[src/rtl/bus_cycle_ctlr.sv]
// bus_cycle_ctlr
//   CPU-side external bus initiator. It accepts one internal access and runs
//   it as an external bus cycle. The cycle uses BCYSTn/DAn/BEn/RW/A/DO and
//   waits on READYn. When the responder asks for 16-bit transfers (SZRQn low
//   with READYn low), the access is finished as one or two half-word cycles
//   on the low data lanes.
//
// Ports
//   CLK, RESn, CE     clock, synchronous active-low reset, clock enable
//   REQ, REQ_WR       access request (level) and direction (1 = write)
//   REQ_A, REQ_BE     word address A[31:2] and active-high byte enables
//   REQ_WD            write data on its natural lanes
//   BUSY, ACK, BERR   access in progress, done pulse, wait-limit abort pulse
//   RD                read data on its natural lanes, disabled bytes zero
//   BCYSTn, DAn, RW   bus cycle start, data strobe, direction (1 = read)
//   A, BEn, DO        bus address, active-low byte enables, write data
//   DI, READYn, SZRQn bus read data, responder ready, 16-bit size request
module bus_cycle_ctlr #(
  parameter int WAIT_LIMIT = 0
) (
  input  logic        CLK,
  input  logic        RESn,
  input  logic        CE,
  input  logic        REQ,
  input  logic        REQ_WR,
  input  logic [29:0] REQ_A,
  input  logic [3:0]  REQ_BE,
  input  logic [31:0] REQ_WD,
  output logic        BUSY,
  output logic        ACK,
  output logic        BERR,
  output logic [31:0] RD,
  output logic        BCYSTn,
  output logic        DAn,
  output logic        RW,
  output logic [29:0] A,
  output logic [3:0]  BEn,
  output logic [31:0] DO,
  input  logic [31:0] DI,
  input  logic        READYn,
  input  logic        SZRQn
);

  typedef enum logic [2:0] {IDLE, T1, TW, T1H, TWH, DONE} state_t;

  localparam logic [15:0] LIMIT = 16'(WAIT_LIMIT);

  state_t      state, n_state;
  logic        wr_q, n_wr;
  logic [3:0]  be_q, n_be;
  logic [31:0] wd_q, n_wd;
  logic [15:0] cnt, n_cnt;
  logic        n_busy, n_ack, n_berr, n_bcyst, n_da, n_rw;
  logic [31:0] n_rd, n_do;
  logic [29:0] n_a;
  logic [3:0]  n_ben;
  logic        fin, abort_cyc, limit_hit;
  logic [31:0] fin_rd, mask;

  // Byte-lane mask of the latched access, used to zero disabled read bytes.
  assign mask = {{8{be_q[3]}}, {8{be_q[2]}}, {8{be_q[1]}}, {8{be_q[0]}}};
  assign limit_hit = (WAIT_LIMIT > 0) && (cnt == LIMIT);

  // Next-state and next-output logic. Every output is registered, so this
  // block computes the value each register takes on the next CE edge.
  // Finishing and aborting share one bus-release path below the case.
  always_comb begin
    n_state   = state;
    n_wr      = wr_q;
    n_be      = be_q;
    n_wd      = wd_q;
    n_cnt     = cnt;
    n_busy    = BUSY;
    n_ack     = ACK;
    n_berr    = BERR;
    n_rd      = RD;
    n_bcyst   = BCYSTn;
    n_da      = DAn;
    n_rw      = RW;
    n_a       = A;
    n_ben     = BEn;
    n_do      = DO;
    fin       = 1'b0;
    abort_cyc = 1'b0;
    fin_rd    = 32'h0;
    if (CE) begin
      case (state)
        IDLE: begin
          if (REQ) begin
            n_state = T1;
            n_wr    = REQ_WR;
            n_be    = REQ_BE;
            n_wd    = REQ_WD;
            n_cnt   = 16'h0;
            n_busy  = 1'b1;
            n_rd    = 32'h0;
            n_bcyst = 1'b0;
            n_da    = 1'b0;
            n_rw    = ~REQ_WR;
            n_a     = REQ_A;
            n_ben   = ~REQ_BE;
            // A high-only write puts the upper half on both lanes so a
            // 16-bit responder finds it on D[15:0].
            if (!REQ_WR)
              n_do = 32'h0;
            else if (REQ_BE[1:0] == 2'b00)
              n_do = {REQ_WD[31:16], REQ_WD[31:16]};
            else
              n_do = REQ_WD;
          end
        end
        T1, TW: begin
          if (READYn) begin
            if (state == TW && limit_hit) begin
              abort_cyc = 1'b1;
            end else begin
              n_state = TW;
              n_bcyst = 1'b1;
              n_cnt   = cnt + 16'h1;
            end
          end else if (SZRQn) begin
            fin    = 1'b1;
            fin_rd = DI & mask;
          end else if (be_q[1:0] != 2'b00) begin
            if (be_q[3:2] != 2'b00) begin
              // Low half taken now; the upper half needs a second cycle.
              n_state = T1H;
              n_rd    = {16'h0, DI[15:0] & mask[15:0]};
              n_bcyst = 1'b0;
              n_ben   = {~be_q[3:2], 2'b11};
              n_do    = wr_q ? {wd_q[31:16], wd_q[31:16]} : 32'h0;
              n_cnt   = 16'h0;
            end else begin
              fin    = 1'b1;
              fin_rd = {16'h0, DI[15:0] & mask[15:0]};
            end
          end else begin
            fin    = 1'b1;
            fin_rd = {DI[15:0] & mask[31:16], 16'h0};
          end
        end
        T1H, TWH: begin
          if (READYn) begin
            if (state == TWH && limit_hit) begin
              abort_cyc = 1'b1;
            end else begin
              n_state = TWH;
              n_bcyst = 1'b1;
              n_cnt   = cnt + 16'h1;
            end
          end else begin
            fin    = 1'b1;
            fin_rd = {DI[15:0] & mask[31:16], RD[15:0]};
          end
        end
        DONE: begin
          n_state = IDLE;
          n_ack   = 1'b0;
          n_berr  = 1'b0;
          n_busy  = 1'b0;
        end
        default: n_state = IDLE;
      endcase
      if (fin || abort_cyc) begin
        n_state = DONE;
        n_da    = 1'b1;
        n_bcyst = 1'b1;
        n_ben   = 4'hF;
        n_ack   = fin;
        n_berr  = abort_cyc;
        n_rd    = fin ? fin_rd : 32'h0;
      end
    end
  end

  // State and output registers. Reset wins over CE and abandons any cycle
  // in flight without signalling completion.
  always_ff @(posedge CLK) begin
    if (!RESn) begin
      state  <= IDLE;
      wr_q   <= 1'b0;
      be_q   <= 4'h0;
      wd_q   <= 32'h0;
      cnt    <= 16'h0;
      BUSY   <= 1'b0;
      ACK    <= 1'b0;
      BERR   <= 1'b0;
      RD     <= 32'h0;
      BCYSTn <= 1'b1;
      DAn    <= 1'b1;
      RW     <= 1'b1;
      A      <= 30'h0;
      BEn    <= 4'hF;
      DO     <= 32'h0;
    end else begin
      state  <= n_state;
      wr_q   <= n_wr;
      be_q   <= n_be;
      wd_q   <= n_wd;
      cnt    <= n_cnt;
      BUSY   <= n_busy;
      ACK    <= n_ack;
      BERR   <= n_berr;
      RD     <= n_rd;
      BCYSTn <= n_bcyst;
      DAn    <= n_da;
      RW     <= n_rw;
      A      <= n_a;
      BEn    <= n_ben;
      DO     <= n_do;
    end
  end

endmodule

[config.mk]
export PLATFORM = asap7
export DESIGN_NAME = bus_cycle_ctlr
export DESIGN_NICKNAME = d
export VERILOG_FILES = /design/src/rtl/bus_cycle_ctlr.sv
export SDC_FILE = /design/constraint.sdc
export NUM_CORES = 1
export LEC_CHECK = 0
export BUFFER_PORTS_ARGS = -buffer_cell BUFx2_ASAP7_75t_R
export CORE_ASPECT_RATIO = 1.25
export CORE_MARGIN = 1.2
export CORE_UTILIZATION = 37
export CORNER = TC
export CTS_BUF_LIST = BUFx8_ASAP7_75t_R
export DETAILED_ROUTE_END_ITERATION = 7
export GPL_ROUTABILITY_DRIVEN = 1
export GPL_TIMING_DRIVEN = 0
export HOLD_SLACK_MARGIN = 12.0
export PLACE_DENSITY = 0.71
export SKIP_LAST_GASP = 1
export SLEW_MARGIN = 20
export SYNTH_ARGS = -nofsm -noshare
export SYNTH_HDL_FRONTEND = slang
export SYNTH_SLANG_ARGS = --single-unit
[constraint.sdc]
# times in ps, capacitances in fF
create_clock -name CLK -period 340 [get_ports CLK]
set_clock_uncertainty 5 [all_clocks]
set_input_delay 51 -clock CLK [delete_from_list [all_inputs] [get_ports CLK]]
set_output_delay 51 -clock CLK [all_outputs]
set_load 1 [all_outputs]
=== Yosys cells after proc, flatten, opt, wreduce, memory -nomap -nowiden ===
Index checks and enable logic that the tools add are counted.

* Register bits: 144
* Input bits: 105
* Output and inout bits: 104
* Word-level logic and storage cells: 125

* Equal/unequal tests: 20
* Mux-type cells: 61
* Bitwise logic cells: 6
* Reductions and logical operators: 23

{| class="wikitable"
|+ Operators with widths
! kind !! number
|-
| 2-to-1 mux 32 bit || 18
|-
| case mux 32 bit (2 select lines) || 3
|-
| bitwise AND 16 bit || 2
|-
| bitwise AND 32 bit || 1
|-
| 2-to-1 mux 16 bit || 2
|-
| 2-to-1 mux 4 bit || 6
|-
| 2-to-1 mux 3 bit || 7
|-
| AND reduction 7 bit || 3
|-
| 2-to-1 mux 1 bit || 20
|-
| != test 3 bit (second input constant) || 6
|-
| != test 4 bit (second input constant) || 4
|-
| nonzero test 2 bit || 7
|-
| != test 2 bit (second input constant) || 5
|-
| case mux 3 bit (3 select lines) || 1
|-
| AND reduction 3 bit || 3
|-
| case mux 4 bit (2 select lines) || 1
|-
| AND reduction 8 bit || 1
|-
| == test 3 x 2 -> 1 bit (second input constant) || 2
|-
| == test 3 bit (second input constant) || 2
|-
| AND reduction 6 bit || 1
|-
| NOT 4 bit || 1
|-
| case mux 1 bit (2 select lines) || 2
|-
| nonzero test 4 bit || 1
|-
| OR reduction 2 bit || 2
|-
| 9 further kinds || 9
|}

=== Depth between registers and ports, before layout ===
* Word-level depth: 10
* Gate-level depth with buffers: 8

=== Worst setup path before layout ===
No wires, ideal clock.

* Path type: register -> register
* Start point: reg state[0]
* End point: reg RD[7]
* Data arrival time: 263.9 ps
* Required time: 317.4 ps
* Slack: 53.5 ps
* Stages on the path, launching flop included: 9
* Path buffers: 3
* Period minus slack after synthesis: 286.5 ps
* Path through: DFFHQNx1 > BUFx6f > XOR2x2 > BUFx3 > NAND2x1 > OR5x1 > BUFx3 > OAI22x1 > AND2x2

* Word-level cells in the longest chain between the ends: 7

{| class="wikitable"
|+ Ends and longest elaborated chain
! what !! RTL line !! text
|-
| start, declared || 48 || <nowiki>state_t state, n_state;</nowiki>
|-
| start signal, assigned || 196 || <nowiki>state <= n_state;</nowiki>
|-
| == test 3 bit, or another cell as far along || - ||
|-
| OR reduction 2 bit || 87 || <nowiki>case (state)</nowiki>
|-
| case mux 1 bit (2 select lines) || 87 ||
|-
| 2-to-1 mux 1 bit || 86 || <nowiki>if (CE) begin</nowiki>
|-
| logical OR 1 bit || 164 || <nowiki>if (fin || abort_cyc) begin</nowiki>
|-
| != test 4 bit (no line), or another cell as far along || - ||
|-
| AND reduction 8 bit (no line) || - ||
|-
| end signal, assigned || 204 || <nowiki>RD <= n_rd;</nowiki>
|-
| end, declared || 32 || <nowiki>output logic [31:0] RD,</nowiki>
|}

Parallel ways exist; a longest one is shown, timed or not. The select of a mux whose other input is x is not followed.
A chain may end at the register's enable or synchronous reset.

=== Final worst setup path ===
* Start point: reg state[2]
* End point: reg wd_q[25]

* Word-level cells in the longest chain between the ends: 2

{| class="wikitable"
|+ Ends and longest elaborated chain
! what !! RTL line !! text
|-
| zero test 3 bit || 87 ||
|-
| AND reduction 3 bit (no line) || - ||
|-
| end signal, assigned || 199 || <nowiki>wd_q <= n_wd;</nowiki>
|-
| end, declared || 51 || <nowiki>logic [31:0] wd_q, n_wd;</nowiki>
|}

No other way between the ends.

==> results.sh <==
export IMPL_crit_fanout=10
export IMPL_grt_pass1_wl_um=3490
export IMPL_drt_iter0_markers=198
export IMPL_finalNonFillerCells=1077
export IMPL_min_path_type="in2reg"
export IMPL_end_kind="register"
export IMPL_hold_depth=3
export IMPL_path_cells="BUFx2, BUFx2, AND4x1, BUFx2, OA211x2"
export IMPL_synth_top_area_share_pct=42.4
export IMPL_fillers=1270
export IMPL_cts_buffers=17
export IMPL_fp_dieH_um=19.6
export IMPL_hpwl_um=1840
export IMPL_cpMostUsedCell="BUFx2"
export IMPL_nets=1043
export IMPL_dr_wl_m4_um=239
export IMPL_crit_family="buffers and inverters"
export IMPL_slowest_stage="AND4x1"
export IMPL_clockBufferDepth=2
export IMPL_tightest_slew_ps=70.9
export IMPL_status="finished clean"
export IMPL_io_pins=209
export IMPL_place_area_um2=106
export IMPL_post_route_min_period_ps=319
export IMPL_fin_tns_setup_ps=0
export IMPL_firstDrtPassIters=4
export IMPL_cts_sinks=127
export IMPL_path_buf_inv=3
export IMPL_post_cts_resized=0
export IMPL_core_area_um2=232
export IMPL_postLayoutSetupSlackWorst_ps=21.1
export IMPL_synth_cells=714
export IMPL_grtUsageTotal_pct=8.69
export IMPL_finalSetupViolations=0
export IMPL_grt_max_degree=17
export IMPL_wl_per_cell_um=2.17
export IMPL_drt_m2_wl_um=878
export IMPL_synth_area_leaders="DFFHQNx1, OA211x2, INVx1, AO21x1, OR2x2"
export IMPL_ir_worst_vdd_mv=2.89
export IMPL_rsz0062_at_grt="no"
export IMPL_synth_cell_types=30
export IMPL_via_per_inst=6.68
export IMPL_pwr_density_cell_nw_per_um2=10100
export IMPL_drc_errors=0
export IMPL_crit_start="state[2]$_SDFFE_PN0P_"
export IMPL_fp_dieW_um=16.1
export IMPL_r2r_start="state[2]$_SDFFE_PN0P_"
export IMPL_die_area_um2=316
export IMPL_insertion_delay_ps=64
export IMPL_syn_cell_area_um2=87.3
export IMPL_slew_headroom_pct=77.8
export IMPL_r2r_setup_slack_ps=21
export IMPL_slew_viol_final=0
export IMPL_synth_nets=819
export IMPL_crit_arrival_ps=363
export IMPL_start_kind="register"
export IMPL_tritoncts="built"
export IMPL_p_leak_uw=0.105
export IMPL_drv_cap=0
export IMPL_place_inst=1044
export IMPL_diodes=0
export IMPL_power_uw=1110
export IMPL_path_clk_slew_ps=17
export IMPL_yosys_warnings=1
export IMPL_drive_above_1_share_pct=50.7
export IMPL_hold_viol=0
export IMPL_hp_start="REQ_BE[3]"
export IMPL_area_growth_pct=26.4
export IMPL_finalCritPeriodShare_pct=93.8
export IMPL_slowest_delay_ps=64
export IMPL_required_ps=384
export IMPL_grt_pass1_vias=6649
export IMPL_cts_max_level=4
export IMPL_wl_m3_um=1120
export IMPL_reg2regPathDepth=5
export IMPL_criticalPathCategory="reg2reg"
export IMPL_ys_seq_area_share_pct=42.4
export IMPL_syn_avg_cell_area_um2=0.122
export IMPL_cts_root_buf="BUFx8"
export IMPL_grt_ovfl_total=0
export IMPL_synth_top_area_cell="DFFHQNx1"
export IMPL_vias=7196
export IMPL_fmax_ghz=3.14
export IMPL_gp_congestion=0.567
export IMPL_fp_row_count=63
export IMPL_worstHoldEndpoint="BEn[3]$_SDFFE_PN1P_"
export IMPL_initial_core_util_pct=37.6
export IMPL_routed_wl_um=2330
export IMPL_io_buffers=204
export IMPL_antenna_left=0
export IMPL_pre_cts_ws_ps=24.2
export IMPL_design_area_um2=110
export IMPL_timing_rr_end="wd_q[25]$_SDFFE_PN0P_"
export IMPL_yosys_register_bits=127
-- worst reg2reg max path, delay by kind of cell, from the launching register on --
kind / cells / stage delay [ps]
buffers and inverters: 3 / 135
flip-flops: 1 / 63
AND/OR/NAND/NOR: 1 / 66
AO/OA/AOI/OAI: 1 / 36
-- worst max path at each step --
stage	to	slack, ps	cells after the start
final	wd_q[25]$_SDFFE_PN0P_	21	5
after global routing	wd_q[31]$_SDFFE_PN0P_	15	5
after CTS	wd_q[31]$_SDFFE_PN0P_	25	5
after detailed placement	BUSY$_SDFFE_PN0P_	24	5
after global placement	A[29]$_SDFFE_PN0P_	25	5
after floorplan	RD[7]$_SDFFE_PN0P_	53	8
-- final cells by class --
| class | count | area, um2 | area share [%] |
|---|---|---|---|
| repair buffers | 205 | 14.9 | 13.5 |
| inverters | 147 | 6.43 | 5.82 |
| clock buffers | 18 | 3.15 | 2.85 |
| plain buffers | 60 | 4.78 | 4.33 |
| multi-input cells | 379 | 39.0 | 35.4 |
| tie cells | 1 | 0.0437 | 0.0396 |
| clock inverters | 14 | 1.33 | 1.20 |
| flip-flops and latches | 127 | 37.0 | 33.5 |
| well taps | 126 | 3.67 | 3.33 |
-- cell families (layout without fill, tap and decap cells) --
kind of cell,after synthesis,after routing,synth area share [%]
compound gates,220,220,28.0
buf+inv,207,444,12.8
simple gates,157,157,16.4
flops,127,127,42.4
fa+ha+maj,1,1,0.150
other cells,1,1,0.0501
xor+xnor,1,1,0.184
-- flip-flops by register name (all words and copies together), names as in the netlist --
| register | count |
|---|---|
| RW | 1 |
| DAn | 1 |
| ACK | 1 |
| A | 30 |
| state | 3 |
| DO | 32 |
| wr_q | 1 |
| be_q | 4 |
| RD | 32 |
| BUSY | 1 |
| BEn | 4 |
| BCYSTn | 1 |
| wd_q | 16 |
-- cell usage after synthesis --
cell	instances
BUFx6f	4
OR2x2	49
AO21x1	53
OAI22x1	16
AO32x1	32
OA211x2	84
AND2x2	23
AO221x2	1
AO22x1	3
OR5x1	2
OR3x1	34
OR3x2	1
MAJx2	1
AND3x1	9
BUFx3	8
AOI21x1	4
BUFx2	48
TIELOx1	1
NOR3x2	1
OA21x2	24
NAND2x1	13
XOR2x2	1
AND5x1	2
DFFHQNx1	127
OA31x2	1
NOR2x1	5
INVx1	147
OAI21x1	2
AND4x1	17
OR4x1	1
-- layer usage --
layer,share of wire (%),vias up,GRT usage [%]
M1,-,2875,-
M2,38,3747,18.2
M3,48,462,17.7
M4,10,112,3.64
M5,4.2,0,2.83
M6,0,0,0
M7,0,-,0
-- repair_timing --
action                    4_1_cts  5_1_grt
setup buffers                   0        0
hold endpoints to repair        1        0
hold buffers                    1        0
-- power by group --
group / internal [uW] / switching [uW]
Sequential: 488 / 9.30
Combinational: 116 / 114
Clock: 196 / 189
-- per-stage QoR --
stage	util, %	hold slack, ps
after floorplan	-	58.1
after global placement	45.6	60.1
after detailed placement	45.6	60.8
after CTS	47.5	13.3
after global routing	47.5	12.6
final	47.5	15.5
-- placed cells by master, fill, tap and decap left out, types with 2 or more instances in the layout --
master,netlist,routed
AND2x2,23,23
AND3x1,9,9
AND4x1,17,17
AND5x1,2,2
AO21x1,53,53
AO22x1,3,3
AO32x1,32,32
AOI21x1,4,4
BUFx2,48,253
BUFx3,8,8
BUFx6f,4,4
BUFx8,0,18
DFFHQNx1,127,127
INVx1,147,148
INVx2,0,3
INVx3,0,5
INVx5,0,3
NAND2x1,13,13
NOR2x1,5,5
OA211x2,84,84
OA21x2,24,24
OAI21x1,2,2
OAI22x1,16,16
OR2x2,49,49
OR3x1,34,34
OR5x1,2,2
(Power assumes the default switching activity.)
